**src/rtl/fpcvt_pipe.sv**
```systemverilog
// Three-stage two's-complement to small floating-point converter (sign, exponent, significand).
// Round-half-up or truncate per sample, saturating at the largest exponent, valid/ready flow control.
module fpcvt_pipe #(
    parameter int DW = 12,
    parameter int EW = 3,
    parameter int MW = 4
) (
    input  logic          clk,
    input  logic          rst_n,
    input  logic          in_valid,
    output logic          in_ready,
    input  logic [DW-1:0] D,
    input  logic          rnd_mode,
    output logic          out_valid,
    input  logic          out_ready,
    output logic          S,
    output logic [EW-1:0] E,
    output logic [MW-1:0] F,
    output logic          ovf
);

    localparam int PW = $clog2(DW);
    // Exponent carried wide enough that the post-round increment never wraps before the compare.
    localparam int XW = ((PW > EW) ? PW : EW) + 2;
    localparam logic [XW-1:0] EMAX = XW'((1 << EW) - 1);

    logic          v1;
    logic          s1_s;
    logic          s1_rm;
    logic [DW-1:0] s1_mag;

    logic          v2;
    logic          s2_s;
    logic          s2_r;
    logic [MW-1:0] s2_f;
    logic [XW-1:0] s2_e;

    logic [PW-1:0] lead_pos;
    logic [PW-1:0] shamt;
    logic [PW-1:0] shamt_m1;
    logic [MW-1:0] f_nx;
    logic          r_nx;
    logic [XW-1:0] e_nx;

    logic [MW:0]   f_sum;
    logic [MW-1:0] f_fin;
    logic [XW-1:0] e_fin;

    // Reset forces ready so upstream never sees a stall while the pipe is being flushed.
    assign in_ready = !rst_n || !out_valid || out_ready;

    always_ff @(posedge clk) begin
        if (!rst_n) begin
            v1     <= 1'b0;
            s1_s   <= 1'b0;
            s1_rm  <= 1'b0;
            s1_mag <= '0;
        end else if (in_ready) begin
            v1     <= in_valid;
            s1_s   <= D[DW-1];
            s1_rm  <= rnd_mode;
            s1_mag <= D[DW-1] ? ({DW{1'b0}} - D) : D;
        end
    end

    always_comb begin
        lead_pos = '0;
        for (int i = 0; i < DW; i++) begin
            if (s1_mag[i]) lead_pos = PW'(i);
        end
        shamt    = lead_pos - PW'(MW - 1);
        shamt_m1 = shamt - PW'(1);
        if (lead_pos >= PW'(MW)) begin
            f_nx = s1_mag[shamt +: MW];
            r_nx = s1_mag[shamt_m1] & ~s1_rm;
            e_nx = XW'(shamt);
        end else begin
            f_nx = s1_mag[MW-1:0];
            r_nx = 1'b0;
            e_nx = '0;
        end
    end

    always_ff @(posedge clk) begin
        if (!rst_n) begin
            v2   <= 1'b0;
            s2_s <= 1'b0;
            s2_r <= 1'b0;
            s2_f <= '0;
            s2_e <= '0;
        end else if (in_ready) begin
            v2   <= v1;
            s2_s <= s1_s;
            s2_r <= r_nx;
            s2_f <= f_nx;
            s2_e <= e_nx;
        end
    end

    always_comb begin
        f_sum = {1'b0, s2_f} + {{MW{1'b0}}, s2_r};
        if (f_sum[MW]) begin
            f_fin = {1'b1, {(MW-1){1'b0}}};
            e_fin = s2_e + XW'(1);
        end else begin
            f_fin = f_sum[MW-1:0];
            e_fin = s2_e;
        end
    end

    always_ff @(posedge clk) begin
        if (!rst_n) begin
            out_valid <= 1'b0;
            S         <= 1'b0;
            E         <= '0;
            F         <= '0;
            ovf       <= 1'b0;
        end else if (in_ready) begin
            out_valid <= v2;
            S         <= s2_s;
            if (e_fin > EMAX) begin
                E   <= '1;
                F   <= '1;
                ovf <= 1'b1;
            end else begin
                E   <= e_fin[EW-1:0];
                F   <= f_fin;
                ovf <= 1'b0;
            end
        end
    end

endmodule

```
**config.mk**
```make
export PLATFORM = ihp-sg13g2
export DESIGN_NAME = fpcvt_pipe
export DESIGN_NICKNAME = d
export VERILOG_FILES = /design/src/rtl/fpcvt_pipe.sv
export SDC_FILE = /design/constraint.sdc
export NUM_CORES = 1
export LEC_CHECK = 0
export BUFFER_PORTS_ARGS = -buffer_cell sg13g2_buf_2
export CORE_ASPECT_RATIO = 1.25
export CORE_MARGIN = 35
export CORE_UTILIZATION = 39
export CTS_CLUSTER_SIZE = 6
export DETAILED_ROUTE_END_ITERATION = 8
export PLACE_DENSITY = 0.64
export SKIP_LAST_GASP = 1
export SLEW_MARGIN = 20
export SYNTH_ARGS = -nofsm -noshare
export SYNTH_HDL_FRONTEND = slang
export SYNTH_SLANG_ARGS = --single-unit
```
**constraint.sdc**
```tcl
create_clock -name clk -period 1.35 [get_ports clk]
set_input_delay 0.0675 -clock clk [delete_from_list [all_inputs] [get_ports clk]]
set_output_delay 0.0675 -clock clk [all_outputs]
set_load 0.1 [all_outputs]
```
**ihp-sg13g2_excerpts/config.mk**
```make
# Excerpt of ihp-sg13g2/config.mk
# The design's config.mk overrides what is set with ?=.
export DONT_USE_CELLS += \
sg13g2_lgcp_1 \
sg13g2_sighold \
sg13g2_slgcp_1 \
sg13g2_dfrbp_2
export CORE_MARGIN ?= 17.5
export PLACE_DENSITY ?= 0.65
export MIN_ROUTING_LAYER    ?= Metal2
export MAX_ROUTING_LAYER    ?= Metal5
```
**ihp-sg13g2_excerpts/tech.lef**
```lef
# Excerpt of ihp-sg13g2/lef/sg13g2_tech.lef
LAYER Metal1
  TYPE ROUTING ;
  DIRECTION HORIZONTAL ;
  PITCH 0.42 ;
  WIDTH 0.16 ;
END Metal1
LAYER Metal2
  TYPE ROUTING ;
  DIRECTION VERTICAL ;
  PITCH 0.48 ;
  WIDTH 0.20 ;
END Metal2
LAYER Metal3
  TYPE ROUTING ;
  DIRECTION HORIZONTAL ;
  PITCH 0.42 ;
  WIDTH 0.20 ;
END Metal3
LAYER Metal4
  TYPE ROUTING ;
  DIRECTION VERTICAL ;
  PITCH 0.48 ;
  WIDTH 0.20 ;
END Metal4
LAYER Metal5
  TYPE ROUTING ;
  DIRECTION HORIZONTAL ;
  PITCH 0.42 ;
  WIDTH 0.20 ;
END Metal5
# Excerpt of ihp-sg13g2/lef/sg13g2_stdcell.lef
SITE CoreSite
  CLASS CORE ;
  SIZE 0.48 BY 3.78 ;
END CoreSite
```
**ihp-sg13g2_excerpts/setRC.tcl**
```tcl
# Excerpt of ihp-sg13g2/setRC.tcl
# Resistance in kohm and capacitance in pF, per um of wire. Final timing uses extracted values instead.
set_layer_rc -layer Metal2 -resistance 2.53519E-03 -capacitance 1.69121E-04
set_layer_rc -layer Metal3 -resistance 1.54329E-03 -capacitance 1.82832E-04
set_layer_rc -layer Metal4 -resistance 6.31424E-04 -capacitance 1.66454E-04
set_layer_rc -layer Metal5 -resistance 6.84051E-04 -capacitance 8.57431E-05
set_wire_rc -signal -resistance 2.07259E-03 -capacitance 1.73072E-04
set_wire_rc -clock -resistance 2.48603E-03 -capacitance 1.44812E-04
```
**ihp-sg13g2_excerpts/cells.lib**
```liberty
/* Parts of the Liberty data used for synthesis and timing (excerpt, values as in the source). It
   holds, for a selection of cell families, the type with the most total area after synthesis (run
   1). Some cells of the worst setup path after synthesis (run 1) are included. Some of that path's
   arcs have their delay table, with only the index points near the path's slews and loads. Further
   tables are examples, with their first few index points only. Other cells, attributes and tables
   are omitted. */
/* ihp-sg13g2/lib/sg13g2_stdcell_typ_1p20V_25C.lib */
library (sg13g2_stdcell_typ_1p20V_25C) {
  delay_model : table_lookup;
  capacitive_load_unit (1,pf);
  leakage_power_unit : "1pW";
  time_unit : "1ns";
  voltage_unit : "1V";
  nom_temperature : 25;
  nom_voltage : 1.2;
  operating_conditions (sg13g2_stdcell_typ_1p20V_25C) {
    process : 1;
    temperature : 25;
    voltage : 1.2;
  }
  lu_table_template (TIMING_DELAY_7x7ds1) {
    variable_1 : input_net_transition;
    variable_2 : total_output_net_capacitance;
  }
  power_lut_template (passive_POWER_7x1ds1) {
    variable_1 : input_transition_time;
  }
  cell (sg13g2_and2_1) {
    area : 9.072;
    cell_leakage_power : 137.61;
    pin (X) {
      direction : "output";
      function : "(A*B)";
      max_capacitance : 0.3;
    }
    pin (A) {
      direction : "input";
      capacitance : 0.00254256;
      rise_capacitance : 0.00254437;
      fall_capacitance : 0.00254074;
    }
    pin (B) {
      direction : "input";
      capacitance : 0.00253612;
      rise_capacitance : 0.0025895;
      fall_capacitance : 0.00248274;
    }
  }
  cell (sg13g2_buf_1) {
    area : 7.2576;
    pin (X) {
      direction : "output";
      function : "A";
      max_capacitance : 0.3;
      timing () {
        related_pin : "A";
        timing_sense : positive_unate;
        timing_type : combinational;
        cell_rise (TIMING_DELAY_7x7ds1) {
          index_1 ("0.0186, 0.0966");
          index_2 ("0.001, 0.0234, 0.039");
          values ( \
            "0.0497009, 0.115315, 0.158891", \
            "0.0829743, 0.149228, 0.192875" \
          );
        }
      }
    }
    pin (A) {
      direction : "input";
      capacitance : 0.00226339;
      rise_capacitance : 0.00229273;
      fall_capacitance : 0.00223405;
    }
  }
  cell (sg13g2_dfrbpq_1) {
    area : 48.9888;
    cell_leakage_power : 510.516;
    pin (Q) {
      direction : "output";
      function : "IQ";
      max_capacitance : 0.3;
      timing () {
        related_pin : "CLK";
        timing_sense : non_unate;
        timing_type : rising_edge;
        cell_rise (TIMING_DELAY_7x7ds1) {
          index_1 ("0.0186, 0.0966");
          index_2 ("0.0648, 0.108");
          values ( \
            "0.336742, 0.456284", \
            "0.374646, 0.494267" \
          );
        }
      }
    }
    pin (CLK) {
      direction : "input";
      capacitance : 0.00276968;
      rise_capacitance : 0.00296935;
      fall_capacitance : 0.00253673;
      internal_power () {
        rise_power (passive_POWER_7x1ds1) {
          index_1 ("0.0186, 0.0966, 0.174");
          values ( \
            "0.0110468, 0.0106605, 0.0106869" \
          );
        }
      }
    }
    pin (D) {
      direction : "input";
      capacitance : 0.00141962;
      rise_capacitance : 0.00140953;
      fall_capacitance : 0.00142972;
    }
    pin (RESET_B) {
      direction : "input";
      capacitance : 0.00508666;
      rise_capacitance : 0.00509659;
      fall_capacitance : 0.00507838;
    }
    ff (IQ,IQN) {
      clear : "RESET_B'";
      clocked_on : "CLK";
      next_state : "D";
    }
  }
  cell (sg13g2_mux2_1) {
    area : 18.144;
    cell_leakage_power : 246.339;
    pin (X) {
      direction : "output";
      function : "(!S*A0)+(S*A1)";
      max_capacitance : 0.3;
    }
    pin (A0) {
      direction : "input";
      capacitance : 0.00278055;
      rise_capacitance : 0.00282301;
      fall_capacitance : 0.00273808;
    }
    pin (A1) {
      direction : "input";
      capacitance : 0.00288461;
      rise_capacitance : 0.0029269;
      fall_capacitance : 0.00284232;
    }
    pin (S) {
      direction : "input";
      capacitance : 0.00505031;
      rise_capacitance : 0.00509659;
      fall_capacitance : 0.00500403;
    }
  }
  cell (sg13g2_nand2_1) {
    area : 7.2576;
    cell_leakage_power : 81.2456;
    pin (Y) {
      direction : "output";
      function : "!(A*B)";
      max_capacitance : 0.3;
    }
    pin (A) {
      direction : "input";
      capacitance : 0.00288593;
      rise_capacitance : 0.00292764;
      fall_capacitance : 0.00284422;
    }
    pin (B) {
      direction : "input";
      capacitance : 0.00297812;
      rise_capacitance : 0.00309603;
      fall_capacitance : 0.0028602;
    }
  }
  cell (sg13g2_nor2b_1) {
    area : 9.072;
    pin (Y) {
      direction : "output";
      function : "!(A+!B_N)";
      max_capacitance : 0.3;
      timing () {
        related_pin : "B_N";
        timing_sense : positive_unate;
        timing_type : combinational;
        cell_rise (TIMING_DELAY_7x7ds1) {
          index_1 ("0.3294, 0.6408");
          index_2 ("0.001, 0.0234, 0.039");
          values ( \
            "0.15766, 0.290193, 0.380441", \
            "0.199678, 0.335331, 0.425212" \
          );
        }
      }
    }
    pin (A) {
      direction : "input";
      capacitance : 0.00292348;
      rise_capacitance : 0.00299738;
      fall_capacitance : 0.00284958;
    }
    pin (B_N) {
      direction : "input";
      capacitance : 0.00226593;
      rise_capacitance : 0.00229613;
      fall_capacitance : 0.00223574;
    }
  }
  cell (sg13g2_o21ai_1) {
    area : 9.072;
    cell_leakage_power : 126.64;
    pin (Y) {
      direction : "output";
      function : "!((A1+A2)*B1)";
      max_capacitance : 0.3;
      timing () {
        related_pin : "A2";
        timing_sense : negative_unate;
        timing_type : combinational;
        cell_rise (TIMING_DELAY_7x7ds1) {
          index_1 ("0.0186, 0.0966, 0.174, 0.3294, 0.6408, 1.263");
          index_2 ("0.001, 0.0234");
          values ( \
            "0.0584838, 0.216364", \
            "0.0878974, 0.251992", \
            "0.108542, 0.286795", \
            "0.138326, 0.351492", \
            "0.182284, 0.454787", \
            "0.246029, 0.602823" \
          );
        }
      }
    }
    pin (A1) {
      direction : "input";
      capacitance : 0.00337155;
      rise_capacitance : 0.00346418;
      fall_capacitance : 0.00327892;
    }
    pin (A2) {
      direction : "input";
      capacitance : 0.0033406;
      rise_capacitance : 0.00352754;
      fall_capacitance : 0.00315366;
    }
    pin (B1) {
      direction : "input";
      capacitance : 0.00320963;
      rise_capacitance : 0.00329962;
      fall_capacitance : 0.00311964;
    }
  }
}
```
# --- Use of the excerpt's cells after synthesis (run 1) ---
synth_cell_usage:
  columns: ["cell", "n", "total_area_um2"]
  rows:
  - ["dfrbpq_1", 36, 1763.6]
  - ["o21ai_1", 41, 372.0]
  - ["mux2_1", 13, 235.9]
  - ["nand2_1", 29, 210.5]
  - ["and2_1", 21, 190.5]
  - ["buf_1", 14, 101.6]
  - ["nor2b_1", 11, 99.8]
  - ["other types (25)", 145, 1561.9]
  - ["all cells", 310, 4535.7]

# --- Slew, load and delay along the worst setup path after synthesis (run 1) ---
# Ideal clock, no wire load.
synth_path_start:
  kind: "register to register"
  launch_clock_arrival_ns: 0.0000
synth_arcs:
  columns: ["cell", "pins", "edges", "input_transition_ns", "fanout", "output_load_pF", "cell_delay_ns"]
  rows:
  - ["dfrbpq_1", "CLK to Q", "rise to rise", 0.0000, 3, 0.1054, 0.4401]
  - ["nor2b_1", "B_N to Y", "rise to rise", 0.4320, 1, 0.0023, 0.1792]
  - ["buf_1", "A to X", "rise to rise", 0.0449, 8, 0.0228, 0.1250]
  - ["nand2_1", "B to Y", "rise to fall", 0.1014, 2, 0.1032, 0.4938]
  - ["o21ai_1", "A2 to Y", "fall to rise", 0.5748, 1, 0.0029, 0.1954]
  - ["a221oi_1", "C1 to Y", "rise to fall", 0.1451, 1, 0.0032, 0.0671]
  - ["o21ai_1", "A2 to Y", "fall to rise", 0.0813, 1, 0.0014, 0.0851]
synth_capture:
  arrival_ns: 1.5858
  required_ns: 1.2211
  setup_slack_ns: -0.3647

==> flow_metrics.tcl, run 1 <==
set metrics [dict create \
    vias 2564 \
    slowest_delay_ns 0.24 \
    crit_top_cell "a21o_1" \
    gp_congestion 0.488 \
    grt_max_degree 9 \
    clock_path_buffers 2 \
    hold_depth 2 \
    root_buffer "buf_4" \
    r2r-start "s1_mag[5]$_SDFFE_PN0P_" \
    status "complete, but fails checks" \
    cp_data_required_time_ns 1.46 \
    pre_cts_ws_ns -0.140 \
    p_leak_nw 360 \
    p_per_area_mw_per_mm2 501 \
    drt-initial-drc-count 180 \
    yosysSeqAreaShare_pct 38.9 \
    worst_setup_path_end_kind "register" \
    setup_violations 2 \
    crit_slowest_cell "a221oi_1" \
    num_tap_cells 0 \
    num_io_pins 28 \
    diodes 0 \
    core_area_mm2 0.0112 \
    worst_slew_pin_slew_ns 0.363 \
    avgSynthCellArea_um2 14.6 \
    port_buffers 27 \
    skew_ns 0.00396 \
    synthToLayoutAreaGrowth_pct 27.8 \
    cts_hold_buf 0 \
    finalCriticalPeriod_ns 1.39 \
    drv_slew 0 \
    seq_area_mm2 0.00178 \
    viasPerCell 5.54 \
    fin_util_pct 51.5 \
    fillers 703 \
    synth-seq-cells 36 \
    first_pass_iters 4 \
    drv_cap 0 \
    fmax_mhz 719 \
    drive_above_1_share_pct 16.0 \
    grt_pass1_vias 2530 \
    track_usage_pct 4.24 \
    drc 0 \
    hold-path-endpoint "s2_e[1]$_SDFFE_PN0P_" \
    reg2reg_depth 8 \
    holdCritStartpoint "rst_n" \
    path_class "register to register" \
    cp_num_buf_inv 1 \
    hold_violations 0 \
    dieArea_mm2 0.0317 \
    die_h_um 191 \
    grt-ovfl-total 0 \
    failed_checks "setup timing" \
    grt_pass1_wl_um 15500 \
    rows 31 \
    crit_chain "buf_1, nor2_2, a21o_1, a21oi_2, a221oi_1, mux4_1, mux2_2, a21o_1" \
    initial_core_util_pct 40.3 \
    yosys_warnings 1 \
    path_clk_slew_ns 0.04 \
    vdd_drop_max_mv 5.36 \
    routed-wl-metal3_um 3840 \
    relSlewSlack_pct 85.5 \
    dpl.hpwl_um 7880 \
    r2r_end "s2_f[0]$_SDFFE_PN0P_" \
    cts_tree "done" \
    cp.arrival_ns 1.51 \
    clock_latency_ns 0.22 \
    cp_top_family "compound AO/OA/AOI/OAI gates" \
    holdCritPathClass "primary input to register" \
    cts_num_sinks 36 \
    final_common_cell "buf_1" \
    cts_inserted_buffers 9 \
    layout_common_cells "buf_1 (84), o21ai_1 (41), buf_2 (41)" \
    syn_area_mm2 0.00454 \
    rsz0062_at_grt "true" \
    synth_cell_types 32 \
    start_kind "register" \
    avgRoutedWirePerCell_um 21.6 \
    h-tree-depth 3 \
    wl_metal2_um 5410 \
    routed_wl_um 10000 \
    min_period_over_period_pct 103 \
    syn_inst 310 \
    ys.flop_type "dfrbpq_1" \
    rrSetupSlack_ns -0.04 \
    setup_ws_ns -0.0413 \
    nets 478 \
    die_x_um 166 \
    antenna_found_initial 0 \
    cp_max_fo 4 \
    postRouteAntennaNets 0 \
    drv_fanout 0 \
    multiInputGateArea_mm2 0.00255 \
    metal4_length_um 762 \
]
-- cell type report --
type,instances,area share [%]
clock buffers,9,2.25
clock inverters,4,0.376
inverters,9,0.845
multi-input cells,242,43.9
flip-flops and latches,36,30.7
tie cells,36,4.51
repair buffers,127,17.4
-- cells by family (layout without fill, tap and decap cells) --
| kind of cell | count (synthesis) | in the layout | share of synthesized area [%] |
|---|---|---|---|
| other | 1 | 36 | 0.160 |
| muxes | 16 | 16 | 7.32 |
| DFF | 36 | 36 | 38.9 |
| xor gates and xnor gates | 13 | 13 | 4.16 |
| and+or+nand+nor | 127 | 127 | 24.6 |
| buffers and inverters | 31 | 149 | 5.72 |
| AOI/OAI and AO/OA | 86 | 86 | 19.2 |
-- registers in the layout, summed over array words and instances (netlist names) --
name and flops:
s1_mag 12, F 4, s2_e 4, s2_f 4, E 3, S 1
out_valid 1, ovf 1, s1_rm 1, s1_s 1, s2_r 1, s2_s 1
v1 1, v2 1
-- how the worst max path moves through the flow --
| stage | from | endpoint | slack [ns] | cells past startpoint |
|---|---|---|---|---|
| floorplan | s1_mag[5]$_SDFFE_PN0P_ | s2_f[0]$_SDFFE_PN0P_ | 0.0009 | 7 |
| global placement | s1_mag[4]$_SDFFE_PN0P_ | s2_f[1]$_SDFFE_PN0P_ | -0.1 | 7 |
| detailed placement | s1_mag[4]$_SDFFE_PN0P_ | s2_f[1]$_SDFFE_PN0P_ | -0.14 | 7 |
| CTS | s1_mag[3]$_SDFFE_PN0P_ | s2_f[0]$_SDFFE_PN0P_ | 0.006 | 7 |
| global route | s1_mag[1]$_SDFFE_PN0P_ | s2_f[0]$_SDFFE_PN0P_ | -0.11 | 8 |
| finish | s1_mag[5]$_SDFFE_PN0P_ | s2_f[0]$_SDFFE_PN0P_ | -0.04 | 8 |
-- synth_stat cells (11+ instances only) --
cell | instances | area, um2
a21oi_1 | 20 | 181
and2_1 | 21 | 191
buf_1 | 14 | 102
dfrbpq_1 | 36 | 1760
mux2_1 | 13 | 236
nand2_1 | 29 | 210
nor2_1 | 25 | 181
nor2b_1 | 11 | 99.8
nor3_1 | 12 | 109
o21ai_1 | 41 | 372
-- per-stage QoR --
step,power [mW],cell area (um2),hold slack [ns],cells,TNS [ns]
after CTS,2.89,5700,0.0403,454,0
after global placement,2.34,5420,0.284,428,-0.193
after floorplan,2.13,4800,0.213,345,0
final,2.90,5800,0.0549,463,-0.0731
after global routing,3.04,5800,0.0344,463,-0.438
after detailed placement,2.35,5420,0.289,428,-0.318
-- per-layer routing --
layer	up-vias	global-route usage, %	share of wire (%)
Metal5	-	0	0
Metal4	0	0.167	7.6
Metal3	87	5.87	38
Metal2	1097	11.6	54
Metal1	1380	-	-
-- report_power, final --
group | internal [mW] | switching, mW | total [mW]
sequential | 1.57 | 0.0539 | 1.62
combinational | 0.354 | 0.426 | 0.780
clock | 0.253 | 0.248 | 0.502
-- timing repair --
action	CTS	global route
resized for setup	8	10
pin swaps	8	12
endpoints found under the setup margin	5	6
setup buffers	14	9
Note: power is estimated with default switching activity, not from simulation.
==> run 2: changes to the inputs <==
- BUFFER_PORTS_ARGS: -buffer_cell sg13g2_buf_2 -> -buffer_cell sg13g2_buf_1
==> flow_metrics.tcl, run 2 (synthesis gave the netlist of run 1 again) <==
set metrics [dict create \
    synthToLayoutAreaGrowth_pct 25.8 \
    grt-ovfl-total 0 \
    antenna_found_initial 0 \
    path_class "register to register" \
    fin_util_pct 50.7 \
    failed_checks "setup timing" \
    setup_ws_ns -0.0145 \
    drive_above_1_share_pct 10.8 \
    gp_congestion 0.491 \
    layout_common_cells "buf_1 (100), o21ai_1 (41), tiehi (36)" \
    nets 466 \
    status "complete, but fails checks" \
    r2r-start "s1_mag[5]$_SDFFE_PN0P_" \
    r2r_end "s2_f[0]$_SDFFE_PN0P_" \
    relSlewSlack_pct 82.1 \
    avgRoutedWirePerCell_um 21.8 \
    die_h_um 191 \
    crit_slowest_cell "dfrbpq_2" \
    clock_latency_ns 0.23 \
    hold-path-endpoint "s1_rm$_SDFFE_PN0P_" \
    grt_max_degree 9 \
    cts_tree "done" \
    crit_chain "buf_1, buf_1, inv_2, a221oi_1, o21ai_1, buf_2, mux2_1, mux2_1, mux2_2, a21o_1" \
    largest_reg_flops 12 \
    path_clk_slew_ns 0.04 \
    p_per_area_mw_per_mm2 512 \
    num_tap_cells 0 \
    die_x_um 166 \
    cp_num_buf_inv 4 \
    holdCritStartpoint "rnd_mode" \
    cp_max_fo 5 \
    track_usage_pct 4.19 \
    final_common_cell "buf_1" \
    diodes 0 \
    vdd_drop_max_mv 5.57 \
    rsz0062_at_grt "true" \
    cp.arrival_ns 1.48 \
    num_io_pins 28 \
    fillers 701 \
    drv_fanout 0 \
    post-layout-total-power_mw 2.92 \
    start_kind "register" \
    first_pass_iters 4 \
    regMostFlops "s1_mag" \
    core_area_mm2 0.0112 \
    viasPerCell 5.69 \
    drc 0 \
    skew_ns 0.00399 \
    cts_num_sinks 36 \
    hold_depth 3 \
    cts_inserted_buffers 9 \
    root_buffer "buf_4" \
    routed_wl_um 9920 \
    place_area_mm2 0.00531 \
    port_buffers 27 \
    cp_data_required_time_ns 1.46 \
    clock_path_buffers 2 \
    min_period_over_period_pct 101 \
    worst_setup_path_end_kind "register" \
    drv_cap 0 \
    h-tree-depth 3 \
    vias 2581 \
    slowest_delay_ns 0.21 \
    setup_violations 1 \
    fmax_mhz 733 \
    design_area_mm2 0.00571 \
    postRouteAntennaNets 0 \
    finalCriticalPeriod_ns 1.36 \
    initial_core_util_pct 40.3 \
    dieArea_mm2 0.0317 \
    cp_top_family "compound AO/OA/AOI/OAI gates" \
    grt_pass1_vias 2413 \
    grt_pass1_wl_um 15300 \
    crit_cells 10 \
    p_leak_nw 364 \
    drv_slew 0 \
    pre_cts_ws_ns -0.121 \
    rows 31 \
    dpl.hpwl_um 7890 \
    drt-initial-drc-count 100 \
    holdCritPathClass "primary input to register" \
    worst_slew_pin_slew_ns 0.449 \
    hold_violations 0 \
    reg2reg_depth 10 \
    rrSetupSlack_ns -0.01 \
]
==> run 2: metrics by stage <==
stage	hold WS (ns)	TNS, ns	cells
after floorplan	0.213	0	345
after global placement	0.314	-0.189	419
after detailed placement	0.325	-0.254	419
after CTS	0.0794	0	443
after global routing	0.0798	-0.427	454
final	0.0925	-0.0145	454
==> run 2: how the worst max path moves through the flow <==
stage | from | to | slack [ns]
2_1_floorplan | s1_mag[5]$_SDFFE_PN0P_ | s2_f[0]$_SDFFE_PN0P_ | 0.0009
3_3_place_gp | s1_mag[6]$_SDFFE_PN0P_ | s2_f[1]$_SDFFE_PN0P_ | -0.10
3_5_place_dp | s1_mag[5]$_SDFFE_PN0P_ | s2_f[1]$_SDFFE_PN0P_ | -0.12
4_1_cts | s1_mag[5]$_SDFFE_PN0P_ | s2_f[1]$_SDFFE_PN0P_ | 0.003
5_1_grt | s1_mag[5]$_SDFFE_PN0P_ | s2_f[1]$_SDFFE_PN0P_ | -0.09
6_report | s1_mag[5]$_SDFFE_PN0P_ | s2_f[0]$_SDFFE_PN0P_ | -0.01
==> run 2: timing repair <==
action | CTS | global route
setup buffers | 8 | 12
hold buffers | 0 | 0
setup endpoints to repair | 5 | 7
resized for setup | 10 | 12
pin swaps | 7 | 12
==> run 2: where the power goes <==
part | internal [mW] | switching, mW
Clock | 0.278 | 0.267
Combinational | 0.335 | 0.420
Sequential | 1.57 | 0.0539
==> run 2: tightest hold or removal path: cells and delay by family <==
family / cells / cell delay, ns
mux: 1 / 0.10
simple gates: 1 / 0.07
buf+inv: 1 / 0.05
==> run 2: metal layers <==
metal   track usage (%)  wire length, um  up-vias
Metal3             6.06             3900       82
Metal2             11.2             5420     1136
Metal5                0                0        -
Metal4            0.125              604        0
Metal1                -                -     1363
==> run 2: final cells by class <==
type                       instances  area (um2)  share of cell area (%)
clock buffer                      12         152                    2.67
clock inverter                     4        21.8                   0.381
inverter                           9        50.8                   0.890
multi-input combinational        242        2540                    44.5
sequential                        36        1780                    31.2
tie                               36         261                    4.58
timing repair buffer             115         904                    15.8
